File: config.mk
export PLATFORM = asap7
export DESIGN_NAME = edulent_top
export DESIGN_NICKNAME = d
export VERILOG_FILES = /design/src/rtl/edulent_pkg.sv /design/src/rtl/edulent_alu.sv /design/src/rtl/edulent_top.sv
export SDC_FILE = /design/constraint.sdc
export NUM_CORES = 1
export LEC_CHECK = 0
export ABC_AREA = 1
export BUFFER_PORTS_ARGS = -buffer_cell BUFx4_ASAP7_75t_R
export CORE_ASPECT_RATIO = 1.1
export CORE_UTILIZATION = 60
export CORNER = TC
export CTS_CLUSTER_SIZE = 25
export DETAILED_ROUTE_END_ITERATION = 7
export GPL_ROUTABILITY_DRIVEN = 0
export PLACE_DENSITY = 0.84
export SYNTH_ARGS = -nofsm -noshare
export SYNTH_HDL_FRONTEND = slang
export SYNTH_HIERARCHICAL = 1
export SYNTH_MINIMUM_KEEP_SIZE = 0
export SYNTH_SLANG_ARGS = --single-unit
File: constraint.sdc
# times in ps, capacitances in fF
create_clock -name i_clk -period 1050 [get_ports i_clk]
set_input_delay 210 -clock i_clk [delete_from_list [all_inputs] [get_ports i_clk]]
set_output_delay 210 -clock i_clk [all_outputs]
set_load 1 [all_outputs]
File: src/rtl/edulent_pkg.sv
// Shared widths, opcode encoding and FSM states for the Edulent 8-bit accumulator CPU.
package edulent_pkg;

    localparam int DATA_W    = 8;
    localparam int ADDR_W    = 4;
    localparam int MEM_DEPTH = 1 << ADDR_W;

    // Opcodes B..E are unassigned and execute as NOP.
    typedef enum logic [3:0] {
        OP_NOP = 4'h0,
        OP_LDA = 4'h1,
        OP_ADD = 4'h2,
        OP_SUB = 4'h3,
        OP_STA = 4'h4,
        OP_LDI = 4'h5,
        OP_JMP = 4'h6,
        OP_JC  = 4'h7,
        OP_JZ  = 4'h8,
        OP_IN  = 4'h9,
        OP_OUT = 4'hA,
        OP_HLT = 4'hF
    } opcode_e;

    typedef enum logic [1:0] {
        ST_FETCH,
        ST_EXEC,
        ST_HALT
    } state_e;

endpackage

File: src/rtl/edulent_alu.sv
// Combinational add/subtract unit; subtract is A + ~B + 1 so carry-out means "no borrow".
module edulent_alu
    import edulent_pkg::*;
(
    input  logic [DATA_W-1:0] a,
    input  logic [DATA_W-1:0] b,
    input  logic              sub,
    output logic [DATA_W-1:0] y,
    output logic              c,
    output logic              z
);

    logic [DATA_W-1:0] b_op;
    logic [DATA_W:0]   sum;

    assign b_op = sub ? ~b : b;
    assign sum  = {1'b0, a} + {1'b0, b_op} + {{DATA_W{1'b0}}, sub};
    assign y    = sum[DATA_W-1:0];
    assign c    = sum[DATA_W];
    assign z    = (sum[DATA_W-1:0] == '0);

endmodule

File: src/rtl/edulent_top.sv
// Edulent CPU top: 16x8 unified memory, accumulator, C/Z flags and a two-cycle
// FETCH/EXEC sequencer with a terminal HALT state.
module edulent_top
    import edulent_pkg::*;
#(
    parameter string INIT_FILE = ""
) (
    input  logic              i_clk,
    input  logic              i_rstn,
    input  logic [DATA_W-1:0] i_in,
    output logic [DATA_W-1:0] o_out
);

    logic [DATA_W-1:0] mem [MEM_DEPTH];

    state_e            state;
    logic [ADDR_W-1:0] pc;
    logic [DATA_W-1:0] ir;
    logic [DATA_W-1:0] acc;
    logic              c_flag;
    logic              z_flag;

    opcode_e           op;
    logic [ADDR_W-1:0] arg;
    logic [ADDR_W-1:0] rd_addr;
    logic [DATA_W-1:0] mem_rd;
    logic              mem_we;

    logic [DATA_W-1:0] alu_y;
    logic              alu_c;
    logic              alu_z;

    assign op  = opcode_e'(ir[7:4]);
    assign arg = ir[ADDR_W-1:0];

    // A single read port serves both instruction fetch and operand access.
    assign rd_addr = (state == ST_FETCH) ? pc : arg;
    assign mem_rd  = mem[rd_addr];
    assign mem_we  = (state == ST_EXEC) && (op == OP_STA);

    edulent_alu u_alu (
        .a   (acc),
        .b   (mem_rd),
        .sub (op == OP_SUB),
        .y   (alu_y),
        .c   (alu_c),
        .z   (alu_z)
    );

    // NOTE: memory has no reset so it keeps its image across resets; gating the
    // write with i_rstn drops an STA that coincides with reset assertion.
    always_ff @(posedge i_clk) begin
        if (i_rstn && mem_we) begin
            mem[arg] <= acc;
        end
    end

    // NOTE: all state uses non-blocking assignments so every register samples
    // pre-edge values, independent of statement order.
    always_ff @(posedge i_clk or negedge i_rstn) begin
        if (!i_rstn) begin
            state  <= ST_FETCH;
            pc     <= '0;
            ir     <= '0;
            acc    <= '0;
            c_flag <= 1'b0;
            z_flag <= 1'b0;
            o_out  <= '0;
        end else begin
            case (state)
                ST_FETCH: begin
                    ir    <= mem_rd;
                    pc    <= pc + 1'b1;
                    state <= ST_EXEC;
                end
                ST_EXEC: begin
                    state <= ST_FETCH;
                    case (op)
                        OP_LDA: acc <= mem_rd;
                        OP_ADD, OP_SUB: begin
                            acc    <= alu_y;
                            c_flag <= alu_c;
                            z_flag <= alu_z;
                        end
                        OP_LDI: acc <= {{(DATA_W-ADDR_W){1'b0}}, arg};
                        OP_JMP: pc  <= arg;
                        OP_JC:  if (c_flag) pc <= arg;
                        OP_JZ:  if (z_flag) pc <= arg;
                        OP_IN:  acc   <= i_in;
                        OP_OUT: o_out <= acc;
                        OP_HLT: state <= ST_HALT;
                        default: ;
                    endcase
                end
                default: state <= ST_HALT;
            endcase
        end
    end

endmodule

File: asap7_excerpts/config.mk
# Excerpt of asap7/config.mk
# The design's config.mk overrides what is set with ?=.
export DONT_USE_CELLS          = *x1p*_ASAP7* *xp*_ASAP7*
export DONT_USE_CELLS          += SDF* ICG*
export IO_PLACER_H             ?= M4
export IO_PLACER_V             ?= M5
export PLACE_DENSITY ?= 0.60
export MIN_ROUTING_LAYER       ?= M2
export MIN_CLK_ROUTING_LAYER   ?= M4
export MAX_ROUTING_LAYER       ?= M7
File: asap7_excerpts/tech.lef
# Excerpt of asap7/lef/asap7_tech_1x_201209.lef
LAYER M1
  TYPE ROUTING ;
  DIRECTION VERTICAL ;
  PITCH 0.036 ;
  WIDTH 0.018 ;
END M1
LAYER M2
  TYPE ROUTING ;
  DIRECTION HORIZONTAL ;
  WIDTH 0.018 ;
  PITCH 0.045 0.036 ;
END M2
LAYER M3
  TYPE ROUTING ;
  DIRECTION VERTICAL ;
  PITCH 0.036 ;
  WIDTH 0.018 ;
END M3
LAYER M4
  TYPE ROUTING ;
  DIRECTION HORIZONTAL ;
  PITCH 0.048 ;
  WIDTH 0.024 ;
END M4
LAYER M5
  TYPE ROUTING ;
  DIRECTION VERTICAL ;
  PITCH 0.048 ;
  WIDTH 0.024 ;
END M5
LAYER M6
  TYPE ROUTING ;
  DIRECTION HORIZONTAL ;
  PITCH 0.064 ;
  WIDTH 0.032 ;
END M6
LAYER M7
  TYPE ROUTING ;
  DIRECTION VERTICAL ;
  PITCH 0.064 ;
  WIDTH 0.032 ;
  TYPE ROUTING ;
  DIRECTION VERTICAL ;
END M7
# Excerpt of asap7/lef/asap7sc7p5t_28_R_1x_220121a.lef
SITE asap7sc7p5t
  CLASS CORE ;
  SIZE 0.054 BY 0.270 ;
END asap7sc7p5t
File: asap7_excerpts/setRC.tcl
# Excerpt of asap7/setRC.tcl
# Resistance in kohm and capacitance in fF, per um of wire. Final timing uses extracted values instead.
set_layer_rc -layer M2 -resistance 4.62311E-02 -capacitance 1.84542E-01
set_layer_rc -layer M3 -resistance 3.63251E-02 -capacitance 1.53955E-01
set_layer_rc -layer M4 -resistance 2.03083E-02 -capacitance 1.89434E-01
set_layer_rc -layer M5 -resistance 1.93005E-02 -capacitance 1.71593E-01
set_layer_rc -layer M6 -resistance 1.18619E-02 -capacitance 1.76146E-01
set_layer_rc -layer M7 -resistance 1.25311E-02 -capacitance 1.47030E-01
set_wire_rc -signal -resistance 3.23151E-02 -capacitance 1.73323E-01
set_wire_rc -clock -resistance 5.13971E-02 -capacitance 1.44549E-01
File: asap7_excerpts/cells.lib
/* Excerpt of the cell library that the flow read, with its values unchanged. Cells: for some kinds
   of gate, the type with the most total area after synthesis (run 1). Some cells of the worst setup
   path after layout (run 1) are included. Delay tables are given for some arcs of that path, cut to
   the rows and columns near its slews and loads. Of an arc's conditions, only those that set its
   delay on the path are kept. Units and nominal conditions, the same in each file, are given once.
   Everything else is left out. */
/* asap7/lib/NLDM/asap7sc7p5t_AO_RVT_TT_nldm_211120.lib.gz */
library (asap7sc7p5t_AO_RVT_TT_nldm_211120) {
  delay_model : table_lookup;
  capacitive_load_unit (1,ff);
  leakage_power_unit : "1pW";
  time_unit : "1ps";
  voltage_unit : "1V";
  nom_temperature : 25;
  nom_voltage : 0.7;
  operating_conditions (PVT_0P7V_25C) {
    process : 1;
    temperature : 25;
    voltage : 0.7;
  }
  lu_table_template (delay_template_7x7_x1) {
    variable_1 : input_net_transition;
    variable_2 : total_output_net_capacitance;
  }
  cell (AOI21x1_ASAP7_75t_R) {
    area : 0.11664;
    leakage_power () {
      value : 126.959;
    }
    pin (Y) {
      direction : output;
      function : "(!A1 * !B) + (!A2 * !B)";
      max_capacitance : 23.04;
      timing () {
        related_pin : "A2";
        timing_sense : negative_unate;
        timing_type : combinational;
        cell_rise (delay_template_7x7_x1) {
          index_1 ("20, 40, 80");
          index_2 ("0.72, 1.44, 2.88");
          values ( \
            "14.1163, 17.1697, 22.8172", \
            "17.6764, 21.3561, 27.8388", \
            "22.7222, 27.3163, 35.4464" \
          );
        }
      }
    }
    pin (A1) {
      direction : input;
      capacitance : 1.11252;
    }
    pin (A2) {
      direction : input;
      capacitance : 0.963289;
    }
    pin (B) {
      direction : input;
      capacitance : 1.13437;
    }
  }
}
/* asap7/lib/NLDM/asap7sc7p5t_INVBUF_RVT_TT_nldm_220122.lib.gz */
library (asap7sc7p5t_INVBUF_RVT_TT_nldm_211120) {
  cell (INVx1_ASAP7_75t_R) {
    area : 0.04374;
    leakage_power () {
      value : 51.1588;
    }
    pin (Y) {
      direction : output;
      function : "!A";
      max_capacitance : 46.08;
    }
    pin (A) {
      direction : input;
      capacitance : 0.619928;
    }
  }
}
/* asap7/lib/NLDM/asap7sc7p5t_OA_RVT_TT_nldm_211120.lib.gz */
library (asap7sc7p5t_OA_RVT_TT_nldm_211120) {
  lu_table_template (delay_template_7x7_x1) {
    variable_1 : input_net_transition;
    variable_2 : total_output_net_capacitance;
  }
  cell (OAI21x1_ASAP7_75t_R) {
    area : 0.11664;
    leakage_power () {
      value : 140.085;
    }
    pin (Y) {
      direction : output;
      function : "(!A1 * !A2) + (!B)";
      max_capacitance : 46.08;
      timing () {
        related_pin : "A1";
        timing_sense : negative_unate;
        timing_type : combinational;
        cell_fall (delay_template_7x7_x1) {
          index_1 ("20, 40, 80");
          index_2 ("0.72, 1.44, 2.88");
          values ( \
            "10.4612, 12.9974, 17.48", \
            "12.9795, 16.0822, 21.3603", \
            "16.2554, 20.3794, 27.0943" \
          );
        }
      }
    }
    pin (A1) {
      direction : input;
      capacitance : 1.1124;
    }
    pin (A2) {
      direction : input;
      capacitance : 0.952497;
    }
    pin (B) {
      direction : input;
      capacitance : 1.25069;
    }
  }
}
/* asap7/lib/NLDM/asap7sc7p5t_SEQ_RVT_TT_nldm_220123.lib */
library (asap7sc7p5t_SEQ_RVT_TT_nldm_220123) {
  cell (DFFHQNx1_ASAP7_75t_R) {
    area : 0.2916;
    leakage_power () {
      value : 229.737;
    }
    pin (QN) {
      direction : output;
      function : "IQN";
      max_capacitance : 46.08;
    }
    pin (CLK) {
      direction : input;
      capacitance : 0.474736;
    }
    pin (D) {
      direction : input;
      capacitance : 0.558822;
    }
    ff (IQN,IQNN) {
      clocked_on : "CLK";
      next_state : "!D";
    }
  }
}
/* asap7/lib/NLDM/asap7sc7p5t_SIMPLE_RVT_TT_nldm_211120.lib.gz */
library (asap7sc7p5t_SIMPLE_RVT_TT_nldm_211120) {
  lu_table_template (delay_template_7x7_x1) {
    variable_1 : input_net_transition;
    variable_2 : total_output_net_capacitance;
  }
  cell (FAx1_ASAP7_75t_R) {
    area : 0.20412;
    pin (CON) {
      direction : output;
      function : "(!A * !B) + (!A * !CI) + (!B * !CI)";
      max_capacitance : 46.08;
      timing () {
        related_pin : "B";
        timing_sense : negative_unate;
        timing_type : combinational;
        when : "(A * !CI)";
        cell_fall (delay_template_7x7_x1) {
          index_1 ("20, 40");
          index_2 ("0.72, 1.44");
          values ( \
            "20.4718, 24.7767", \
            "26.1427, 31.0518" \
          );
        }
      }
    }
    pin (SN) {
      direction : output;
      function : "(A * B * !CI) + (A * !B * CI) + (!A * B * CI) + (!A * !B * !CI)";
      max_capacitance : 46.08;
    }
    pin (A) {
      direction : input;
      capacitance : 1.82696;
    }
    pin (B) {
      direction : input;
      capacitance : 1.99671;
    }
    pin (CI) {
      direction : input;
      capacitance : 1.49446;
    }
  }
  cell (NAND2x2_ASAP7_75t_R) {
    area : 0.1458;
    pin (Y) {
      direction : output;
      function : "(!A) + (!B)";
      max_capacitance : 92.16;
      timing () {
        related_pin : "A";
        timing_sense : negative_unate;
        timing_type : combinational;
        cell_rise (delay_template_7x7_x1) {
          index_1 ("40, 80, 160");
          index_2 ("11.52, 23.04");
          values ( \
            "43.7188, 66.3631", \
            "58.3173, 81.7271", \
            "80.5302, 110.895" \
          );
        }
      }
    }
    pin (A) {
      direction : input;
      capacitance : 1.92205;
    }
    pin (B) {
      direction : input;
      capacitance : 2.03952;
    }
  }
  cell (NAND3x1_ASAP7_75t_R) {
    area : 0.16038;
    leakage_power () {
      value : 116.986;
    }
    pin (Y) {
      direction : output;
      function : "(!A) + (!B) + (!C)";
      max_capacitance : 46.08;
    }
    pin (A) {
      direction : input;
      capacitance : 1.29358;
    }
    pin (B) {
      direction : input;
      capacitance : 1.26033;
    }
    pin (C) {
      direction : input;
      capacitance : 1.208;
    }
  }
  cell (XNOR2x2_ASAP7_75t_R) {
    area : 0.16038;
    pin (Y) {
      direction : output;
      function : "(A * B) + (!A * !B)";
      max_capacitance : 92.16;
      timing () {
        related_pin : "B";
        timing_sense : negative_unate;
        timing_type : combinational;
        when : "!A";
        cell_fall (delay_template_7x7_x1) {
          index_1 ("20, 40");
          index_2 ("1.44, 2.88");
          values ( \
            "38.2382, 41.883", \
            "42.1618, 45.8018" \
          );
        }
      }
    }
    pin (A) {
      direction : input;
      capacitance : 0.972655;
    }
    pin (B) {
      direction : input;
      capacitance : 0.940348;
    }
  }
}
=== Cells and area after synthesis (run 1), for the excerpt's cell types ===
{| class="wikitable"
|+ Instances and area
! cell type !! number !! total area (µm²)
|-
| DFFHQNx1 || 128 || 37.325
|-
| OAI21x1 || 150 || 17.496
|-
| NAND3x1 || 93 || 14.915
|-
| AOI21x1 || 104 || 12.131
|-
| NAND2x2 || 65 || 9.477
|-
| INVx1 || 183 || 8.004
|-
| XNOR2x2 || 7 || 1.123
|-
| FAx1 || 1 || 0.204
|-
| other types (30) || 535 || 62.417
|-
| total || 1266 || 163.092
|}

=== Cell delays on the worst setup path of the routed design (run 1) ===
Loads are pin plus wire capacitance. Wire resistance can move a delay away from a plain table lookup.

* Kind: flip-flop to flip-flop
* Launch clock arrival: 84.8 ps

{| class="wikitable"
|+ Arcs
! cell type !! timing arc !! edges !! input wire delay (ps) !! slew at the input (ps) !! load capacitance (fF) !! arc delay (ps)
|-
| DFFASRHQNx1 || CLK->QN || rise->fall || 0.0 || 16.5 || 9.29 || 97.3
|-
| NAND2x2 || A->Y || fall->rise || 1.1 || 83.3 || 13.20 || 61.9
|-
| INVx4 || A->Y || rise->fall || 2.0 || 79.2 || 7.84 || 26.1
|-
| AOI21x1 || A2->Y || fall->rise || 0.6 || 32.3 || 0.78 || 16.6
|-
| BUFx3 || A->Y || rise->rise || 0.1 || 20.8 || 46.15 || 72.2
|-
| INVx5 || A->Y || rise->fall || 15.0 || 159.8 || 42.63 || 72.9
|-
| AOI21x1 || B->Y || fall->rise || 9.5 || 112.7 || 1.22 || 32.3
|-
| OAI21x1 || A1->Y || rise->fall || 0.1 || 37.4 || 1.13 || 14.3
|-
| AOI21x1 || A2->Y || fall->rise || 0.1 || 44.4 || 2.26 || 25.7
|-
| NOR2x1 || A->Y || rise->fall || 0.2 || 44.5 || 1.97 || 25.1
|-
| INVx1 || A->Y || fall->rise || 0.1 || 26.1 || 2.98 || 23.6
|-
| XNOR2x2 || B->Y || rise->fall || 0.3 || 31.9 || 1.86 || 41.6
|-
| INVx1 || A->Y || fall->rise || 0.1 || 15.1 || 2.05 || 15.9
|-
| FAx1 || B->CON || rise->fall || 0.1 || 22.0 || 0.69 || 20.8
|-
| INVx1 || A->Y || fall->rise || 0.0 || 43.6 || 4.28 || 34.9
|-
| NAND2x1 || A->Y || rise->fall || 0.4 || 46.9 || 1.01 || 15.0
|-
| OAI21x1 || A2->Y || fall->rise || 0.1 || 14.4 || 1.10 || 14.3
|-
| XNOR2x2 || B->Y || rise->fall || 0.1 || 21.3 || 2.18 || 40.3
|-
| AOI21x1 || B->Y || fall->rise || 0.1 || 14.8 || 1.06 || 14.6
|-
| NAND2x1 || A->Y || rise->fall || 0.1 || 17.5 || 2.23 || 14.9
|-
| NOR2x2 || B->Y || fall->rise || 0.2 || 19.3 || 0.63 || 10.3
|-
| AO21x1 || A1->Y || rise->rise || 0.0 || 11.2 || 0.69 || 18.0
|}

* Arrival time: 823.9 ps
* Data required time: 1116.4 ps
* Path slack: 292.6 ps

==> results of run 1 <==
[cell usage in the layout, fill, tap and decap left out, drive strengths merged, types with 2 or more instances in the layout]
cell type and instances:
AND2 29, AND3 16, AO21 116, AO32 3
AOI21 104, AOI211 3, AOI22 2, AOI221 4
BUF 52, CKINVDC 3, DFFASRHQN 32, DFFHQN 128
INV 205, NAND2 222, NAND3 93, NOR2 51
OA21 4, OAI21 150, OR3 3, TIEHI 32
XNOR2 7, XOR2 12
[layer usage]
metal / up-vias / share of wire / global-route usage
M2: 5670 / 0.37 / 0.251
M1: 4003 / - / -
M3: 488 / 0.54 / 0.242
M5: 0 / 0.013 / 0.0158
M4: 39 / 0.077 / 0.0203
M7: - / 0 / 0
M6: 0 / 0 / 0
[cell type report]
class                      count  area, um2  share of cell area
clock buffer                  22       4.87              0.0292
inverter                     199       9.10              0.0545
multi-input combinational    822       93.8               0.562
tap                          126       3.67              0.0220
timing repair buffer          30       3.05              0.0183
clock inverter                 9       1.59             0.00952
tie                           32       1.40             0.00838
sequential                   160       49.5               0.296
[cell families (layout without fill, tap and decap cells)]
group	count (synthesis)	after routing	synth area share
other	1	32	0.000268
DFF	160	160	0.303
and+or+nand+nor	415	415	0.296
AOI/OAI and AO/OA	387	387	0.259
adders and majority gates	1	1	0.00125
xor gates and xnor gates	19	19	0.0187
buffers and inverters	283	260	0.121
[worst min path at each step]
stage | end | slack, ps | cells past startpoint | startpoint
finish | mem[12][3]$_DFFE_PP_ | 52 | 1 | mem[12][3]$_DFFE_PP_
CTS | mem[4][4]$_DFFE_PP_ | 52 | 1 | mem[4][4]$_DFFE_PP_
global placement | mem[0][4]$_DFFE_PP_ | 52 | 1 | mem[0][4]$_DFFE_PP_
global route | mem[8][3]$_DFFE_PP_ | 53 | 1 | mem[8][3]$_DFFE_PP_
detailed placement | mem[4][4]$_DFFE_PP_ | 52 | 1 | mem[4][4]$_DFFE_PP_
floorplan | mem[0][0]$_DFFE_PP_ | 50 | 1 | mem[0][0]$_DFFE_PP_
[metrics by stage]
| stage | worst slack (ps) | area (um2) | utilization |
|---|---|---|---|
| floorplan | 517 | 164 | - |
| global placement | 326 | 161 | 0.603 |
| detailed placement | 313 | 161 | 0.603 |
| CTS | 307 | 167 | 0.627 |
| global route | 271 | 167 | 0.627 |
| finish | 293 | 167 | 0.627 |
[registers in the layout (all words and copies together) (netlist names)]
signal  flops
acc         8
c_flag      1
ir          8
mem       128
o_out       8
pc          4
state       2
z_flag      1
[where the power goes]
group | switching (mW) | internal [mW]
Clock | 0.0785 | 0.103
Combinational | 0.00185 | 0.000782
Sequential | 0 | 0.169
Total | 0.0804 | 0.274
==> run_summary.xml, run 1 <==
<?xml version="1.0" encoding="UTF-8"?>
<metrics>
  <group name="synthesis">
    <metric name="yosys-top-cells-count" unit="">INVx1 (183), NAND2x1 (157), OAI21x1 (150), DFFHQNx1 (128), AO21x1 (116)</metric>
    <metric name="synth.yosys.warnings" unit="">33</metric>
    <metric name="synth_cell_types" unit="">38</metric>
    <metric name="netlist.area_leader.share" unit="">0.229</metric>
    <metric name="dominantRegCellSynth" unit="">DFFHQNx1</metric>
    <metric name="post_synth_inst_count" unit="">1266</metric>
    <metric name="post_synth.cell_area_avg" unit="um2">0.129</metric>
    <metric name="yosysSeqAreaShare" unit="">0.303</metric>
    <metric name="post-synth-top-count-cell" unit="">INVx1</metric>
    <metric name="synth.area.top_cells" unit="">DFFHQNx1 (23%), OAI21x1 (11%), NAND3x1 (9.1%)</metric>
    <metric name="ys_async_sr_fraction" unit="">0.200</metric>
    <metric name="post_synth_instance_area" unit="um2">163</metric>
    <metric name="ffs_latches_synth" unit="">160</metric>
    <metric name="yosysTopAreaCell" unit="">DFFHQNx1</metric>
  </group>
  <group name="global_route">
    <metric name="globalRouteOverflowTotal" unit="">0</metric>
    <metric name="grt_first_pass_wirelength" unit="mm">4.83</metric>
    <metric name="grt_max_degree" unit="">66</metric>
    <metric name="gr-usage-all-layers" unit="">0.110</metric>
    <metric name="vias_in_the_first_global_route" unit="">9461</metric>
  </group>
  <group name="detailed_routing">
    <metric name="first_pass_detailed_route_iteration_total" unit="">4</metric>
    <metric name="detailed_route_drc_error_count" unit="">0</metric>
    <metric name="detailedRoute.firstIterationViolations" unit="">192</metric>
    <metric name="route.detailed.wl_per_inst" unit="um">2.16</metric>
    <metric name="detail_route.vias_per_cell" unit="">7.29</metric>
    <metric name="m4WireLength" unit="um">234</metric>
    <metric name="routedLengthm2" unit="mm">1.13</metric>
    <metric name="wl_m3" unit="mm">1.63</metric>
    <metric name="detailroute.via_count" unit="">10200</metric>
    <metric name="totalWireLength" unit="mm">3.03</metric>
    <metric name="antenna_violating_nets_post_route" unit="">0</metric>
  </group>
  <group name="clock_network">
    <metric name="worst_skew_pair.late_latency" unit="ps">87</metric>
    <metric name="ctsLongestPathBuffers" unit="">2</metric>
    <metric name="cts_tree" unit="">done</metric>
    <metric name="hold_buffers" unit="">0</metric>
    <metric name="postCtsSetupBuffers" unit="">0</metric>
    <metric name="cts-htree-levels" unit="">4</metric>
    <metric name="cts_num_sinks" unit="">160</metric>
    <metric name="clk_pin_slew" unit="ps">18</metric>
    <metric name="post_cts_resized" unit="">0</metric>
    <metric name="cts_root_buf" unit="">BUFx4</metric>
    <metric name="cts_made_buffers" unit="">17</metric>
  </group>
  <group name="job">
    <metric name="cap_viol_max_count" unit="">0</metric>
  </group>
  <group name="worst_setup_path">
    <metric name="crit_chain" unit="">NAND2x2 -&gt; INVx4 -&gt; AOI21x1 -&gt; BUFx3 -&gt; INVx5 -&gt; AOI21x1 -&gt; OAI21x1 -&gt; AOI21x1 -&gt; NOR2x1 -&gt; INVx1 -&gt; XNOR2x2 -&gt; INVx1 -&gt; FAx1 -&gt; INVx1 -&gt; NAND2x1 -&gt; OAI21x1 -&gt; XNOR2x2 -&gt; AOI21x1 -&gt; NAND2x1 -&gt; NOR2x2 -&gt; AO21x1</metric>
    <metric name="setup.worst_path.class" unit="">flop to flop</metric>
    <metric name="last_element_of_the_critical_path" unit="">z_flag$_DFFE_PN0P_</metric>
    <metric name="ff2ff_path_depth" unit="">21</metric>
    <metric name="worst_path_dominant_cell_family" unit="">buffers and inverters</metric>
    <metric name="worstPathRequired" unit="ps">1116</metric>
    <metric name="timing.critical_path.from" unit="">state[1]$_DFF_PN0_</metric>
    <metric name="critical_path.reg2reg.endpoint" unit="">z_flag$_DFFE_PN0P_</metric>
    <metric name="crit_path_max_incr_delay" unit="ps">97</metric>
    <metric name="path_common_cell" unit="">AOI21x1</metric>
    <metric name="critPathSlowestCell" unit="">DFFASRHQNx1</metric>
    <metric name="regToRegSetupSlack" unit="ps">293</metric>
    <metric name="path_buf_inv" unit="">6</metric>
    <metric name="crit_path_max_fanout" unit="">33</metric>
    <metric name="r2r_start" unit="">state[1]$_DFF_PN0_</metric>
    <metric name="crit_arrival" unit="ps">824</metric>
    <metric name="element_type_at_the_critical_path_start" unit="">flop</metric>
    <metric name="critical_path_depth" unit="">21</metric>
    <metric name="worst_setup_path_end_kind" unit="">flop</metric>
  </group>
  <group name="final_layout">
    <metric name="flow.area_growth_from_synthesis" unit="%">2.38</metric>
    <metric name="finalNetCount" unit="">1273</metric>
    <metric name="filler_cell_count" unit="">1283</metric>
    <metric name="antenna_cells" unit="">0</metric>
    <metric name="stdcell_count" unit="">1400</metric>
    <metric name="layout-drive-gt1-share" unit="">0.159</metric>
  </group>
  <group name="floorplan">
    <metric name="die-width" unit="um">17.7</metric>
    <metric name="coreArea" unit="um2">266</metric>
    <metric name="boundaryPins" unit="">18</metric>
    <metric name="dieHeight" unit="um">19.3</metric>
    <metric name="fp-row-count" unit="">63</metric>
    <metric name="die-area" unit="um2">342</metric>
    <metric name="initial_cell_density_of_the_core" unit="">0.612</metric>
  </group>
  <group name="sta">
    <metric name="part_of_the_cycle_the_worst_path_needs" unit="">0.721</metric>
    <metric name="final_hold_viol_count" unit="">0</metric>
    <metric name="timing.final.max_slew_violations" unit="">0</metric>
    <metric name="setup_viol" unit="">0</metric>
    <metric name="worst-slew-pin-transition" unit="ps">249</metric>
    <metric name="timing.slew.headroom" unit="">0.222</metric>
    <metric name="skew" unit="ps">7.26</metric>
    <metric name="fin_worst_hold_slack" unit="ps">51.7</metric>
    <metric name="setup-tns-final" unit="ps">0</metric>
    <metric name="final.min_clock_period" unit="ps">757</metric>
    <metric name="max_freq" unit="GHz">1.32</metric>
    <metric name="rsz0062_at_grt" unit="">no</metric>
  </group>
  <group name="pwr">
    <metric name="pwr_density_cell" unit="nW/um2">2120</metric>
    <metric name="p_leak" unit="nW">178</metric>
    <metric name="report.power.total" unit="mW">0.354</metric>
    <metric name="ir_worst_vdd" unit="mV">1.64</metric>
  </group>
  <group name="run_status">
    <metric name="run_status" unit="">finished, final reports clean</metric>
  </group>
  <group name="place">
    <metric name="port_buffer_count" unit="">17</metric>
    <metric name="hpwlAfterDp" unit="mm">2.04</metric>
    <metric name="placed_cell_count" unit="">1369</metric>
  </group>
  <group name="worst_hold_path">
    <metric name="hold_path.class" unit="">flop to flop</metric>
  </group>
</metrics>
Power figures use the tool's default switching activity.
==> run 2: changes to the inputs <==
CORE_UTILIZATION = 58   (was 60)
PLACE_DENSITY = 0.85   (was 0.84)
clock period = 630 ps   (was 1050 ps; I/O delays follow)
==> run_summary.xml, run 2 (synthesis results as in run 1) <==
<?xml version="1.0" encoding="UTF-8"?>
<metrics>
  <group name="detailed_routing">
    <metric name="routedLengthm2" unit="mm">1.12</metric>
    <metric name="totalWireLength" unit="mm">3.16</metric>
    <metric name="detailedRoute.firstIterationViolations" unit="">261</metric>
    <metric name="detailroute.via_count" unit="">10500</metric>
    <metric name="detail_route.vias_per_cell" unit="">7.40</metric>
    <metric name="first_pass_detailed_route_iteration_total" unit="">4</metric>
    <metric name="route.detailed.wl_per_inst" unit="um">2.22</metric>
    <metric name="m4WireLength" unit="um">253</metric>
    <metric name="dr.max_layer_used" unit="">M5</metric>
    <metric name="wl_m3" unit="mm">1.72</metric>
    <metric name="detailed_route_drc_error_count" unit="">0</metric>
    <metric name="antenna_violating_nets_post_route" unit="">0</metric>
  </group>
  <group name="worst_setup_path">
    <metric name="path_buf_inv" unit="">6</metric>
    <metric name="crit_chain" unit="">NAND2x2 -&gt; BUFx3 -&gt; AND2x2 -&gt; AO21x1 -&gt; BUFx3 -&gt; OAI21x1 -&gt; AOI21x1 -&gt; NOR2x1 -&gt; INVx1 -&gt; INVx1 -&gt; NAND2x1 -&gt; NAND2x1 -&gt; INVx1 -&gt; FAx1 -&gt; INVx1 -&gt; NAND2x1 -&gt; OAI21x1 -&gt; XNOR2x2 -&gt; AOI21x1 -&gt; NAND2x1 -&gt; NOR2x2 -&gt; AO21x1</metric>
    <metric name="ff2ff_path_depth" unit="">22</metric>
    <metric name="crit_path_max_incr_delay" unit="ps">85</metric>
    <metric name="worst_path_dominant_cell_family" unit="">buffers and inverters</metric>
    <metric name="worstPathRequired" unit="ps">699</metric>
    <metric name="critPathSlowestCell" unit="">DFFASRHQNx1</metric>
    <metric name="element_type_at_the_critical_path_start" unit="">flop</metric>
    <metric name="worst_setup_path_end_kind" unit="">flop</metric>
    <metric name="crit_path_max_fanout" unit="">16</metric>
    <metric name="crit_arrival" unit="ps">681</metric>
    <metric name="setup.worst_path.class" unit="">flop to flop</metric>
    <metric name="critical_path_depth" unit="">22</metric>
  </group>
  <group name="run_status">
    <metric name="run_status" unit="">finished, final reports clean</metric>
  </group>
  <group name="final_layout">
    <metric name="antenna_cells" unit="">0</metric>
    <metric name="layout-drive-gt1-share" unit="">0.172</metric>
    <metric name="largest_register" unit="">mem</metric>
    <metric name="final_common_cell" unit="">INVx1</metric>
    <metric name="filler_cell_count" unit="">1307</metric>
    <metric name="final_cell_utilization_of_the_core" unit="">0.616</metric>
    <metric name="flow.area_growth_from_synthesis" unit="%">3.94</metric>
    <metric name="multi_input_comb_area" unit="um2">93.8</metric>
    <metric name="finalNetCount" unit="">1292</metric>
    <metric name="final_cell_mix" unit="">INVx1 (183), NAND2x1 (157), OAI21x1 (150)</metric>
    <metric name="area.sequential" unit="um2">49.5</metric>
    <metric name="stdcell_count" unit="">1422</metric>
    <metric name="largest_register_ff_count" unit="">128</metric>
  </group>
  <group name="place">
    <metric name="hpwlAfterDp" unit="mm">2.18</metric>
    <metric name="pre_cts_ws" unit="ps">20.2</metric>
    <metric name="port_buffer_count" unit="">17</metric>
    <metric name="placed_cell_count" unit="">1382</metric>
  </group>
  <group name="floorplan">
    <metric name="die-area" unit="um2">352</metric>
    <metric name="boundaryPins" unit="">18</metric>
    <metric name="fp-row-count" unit="">64</metric>
    <metric name="dieHeight" unit="um">19.6</metric>
    <metric name="die-width" unit="um">18.0</metric>
    <metric name="coreArea" unit="um2">275</metric>
    <metric name="initial_cell_density_of_the_core" unit="">0.592</metric>
  </group>
  <group name="clock_network">
    <metric name="cts_num_sinks" unit="">160</metric>
    <metric name="cts_tree" unit="">done</metric>
    <metric name="cts_root_buf" unit="">BUFx4</metric>
    <metric name="cts-htree-levels" unit="">4</metric>
    <metric name="post_cts_resized" unit="">0</metric>
    <metric name="ctsLongestPathBuffers" unit="">2</metric>
    <metric name="clk_pin_slew" unit="ps">19</metric>
    <metric name="worst_skew_pair.late_latency" unit="ps">90</metric>
    <metric name="cts_made_buffers" unit="">17</metric>
  </group>
  <group name="sta">
    <metric name="final.min_clock_period" unit="ps">613</metric>
    <metric name="fin_ws" unit="ps">17.4</metric>
    <metric name="timing.slew.headroom" unit="">0.200</metric>
    <metric name="part_of_the_cycle_the_worst_path_needs" unit="">0.972</metric>
    <metric name="setup_viol" unit="">0</metric>
    <metric name="max_freq" unit="GHz">1.63</metric>
    <metric name="worst-slew-pin-transition" unit="ps">256</metric>
    <metric name="timing.final.max_slew_violations" unit="">0</metric>
    <metric name="final_hold_viol_count" unit="">0</metric>
    <metric name="skew" unit="ps">8.57</metric>
  </group>
  <group name="global_route">
    <metric name="gr-usage-all-layers" unit="">0.110</metric>
    <metric name="grt_max_degree" unit="">66</metric>
    <metric name="vias_in_the_first_global_route" unit="">9529</metric>
    <metric name="globalRouteOverflowTotal" unit="">0</metric>
    <metric name="grt_first_pass_wirelength" unit="mm">4.94</metric>
  </group>
  <group name="pwr">
    <metric name="p_leak" unit="nW">185</metric>
    <metric name="report.power.total" unit="mW">0.606</metric>
    <metric name="p_switching" unit="mW">0.136</metric>
    <metric name="sw_frac_of_total" unit="">0.224</metric>
    <metric name="cell_internal_power" unit="mW">0.470</metric>
    <metric name="seqPwrFrac" unit="">0.466</metric>
    <metric name="clock_group_share_of_total_power" unit="">0.527</metric>
    <metric name="p_comb_frac" unit="">0.007</metric>
    <metric name="ir_worst_vdd" unit="mV">1.82</metric>
    <metric name="pwr_density_cell" unit="nW/um2">3570</metric>
  </group>
  <group name="job">
    <metric name="cap_viol_max_count" unit="">0</metric>
  </group>
  <group name="worst_hold_path">
    <metric name="hold_path.class" unit="">input port to asynchronous set/reset pin</metric>
  </group>
</metrics>
[run 2: changes by cell type in the layout (fill, tap and decap cells not counted), sizes merged]
cell	delta
BUF	+21
CKINVDC	-1
[run 2: worst register-to-register path: stages, from the launching register on]
cell and delay (ps):
DFFASRHQNx1 85, NAND2x2 41, BUFx3 29, AND2x2 22, AO21x1 30, BUFx3 52, OAI21x1 30, AOI21x1 23
NOR2x1 22, INVx1 22, INVx1 14, NAND2x1 13, NAND2x1 15, INVx1 16, FAx1 19, INVx1 35
NAND2x1 16, OAI21x1 14, XNOR2x2 40, AOI21x1 15, NAND2x1 15, NOR2x2 10, AO21x1 18
[run 2: timing repair]
item | CTS | global route
setup buffers | 0 | 8
hold buffers | 0 | 0
endpoints found under the setup margin | 0 | 6
[run 2: power by group through the flow]
stage	clock [mW]	combinational (mW)	sequential, mW
after detailed placement	0	0.00440	0.292
after floorplan	0	0.00150	0.292
final	0.319	0.00450	0.282
after global placement	0	0.00442	0.292
after CTS	0.319	0.00441	0.283
after global routing	0.328	0.00479	0.282
[run 2: worst paths after layout]
kind / start / end / slack [ps]
setup / recovery: state[0]$_DFF_PN0_ / z_flag$_DFFE_PN0P_ / 17
hold / removal: i_rstn / acc[7]$_DFFE_PN0P_ / 46
setup reg to reg: state[0]$_DFF_PN0_ / z_flag$_DFFE_PN0P_ / 17
hold reg to reg: mem[8][3]$_DFFE_PP_ / mem[8][3]$_DFFE_PP_ / 52
max in group asynchronous: i_rstn / ir[2]$_DFFE_PN0P_ / 547
min in group i_clk: mem[8][3]$_DFFE_PP_ / mem[8][3]$_DFFE_PP_ / 52
[run 2: routing by layer]
layer	vias up	GRT usage
M1	4042	-
M2	5871	0.246
M7	-	0
M6	0	0
M3	559	0.241
M4	47	0.0193
M5	0	0.0218
[run 2: area by class of cell]
cell class,count,area share
multi-input combinational,822,0.554
sequential,160,0.292
inverter,199,0.0537
timing repair buffer,49,0.0316
clock buffer,24,0.0314
tap,128,0.0220
tie,32,0.00826
clock inverter,8,0.00783
[run 2: stage by stage]
stage / hold WS (ps) / TNS (ps) / instance area [um2]
2_1_floorplan: 50.3 / 0 / 164
3_3_place_gp: 51.6 / 0 / 162
3_5_place_dp: 52.0 / 0 / 162
4_1_cts: 49.7 / 0 / 169
5_1_grt: 45.9 / -1.01 / 170
6_report: 46.0 / 0 / 170
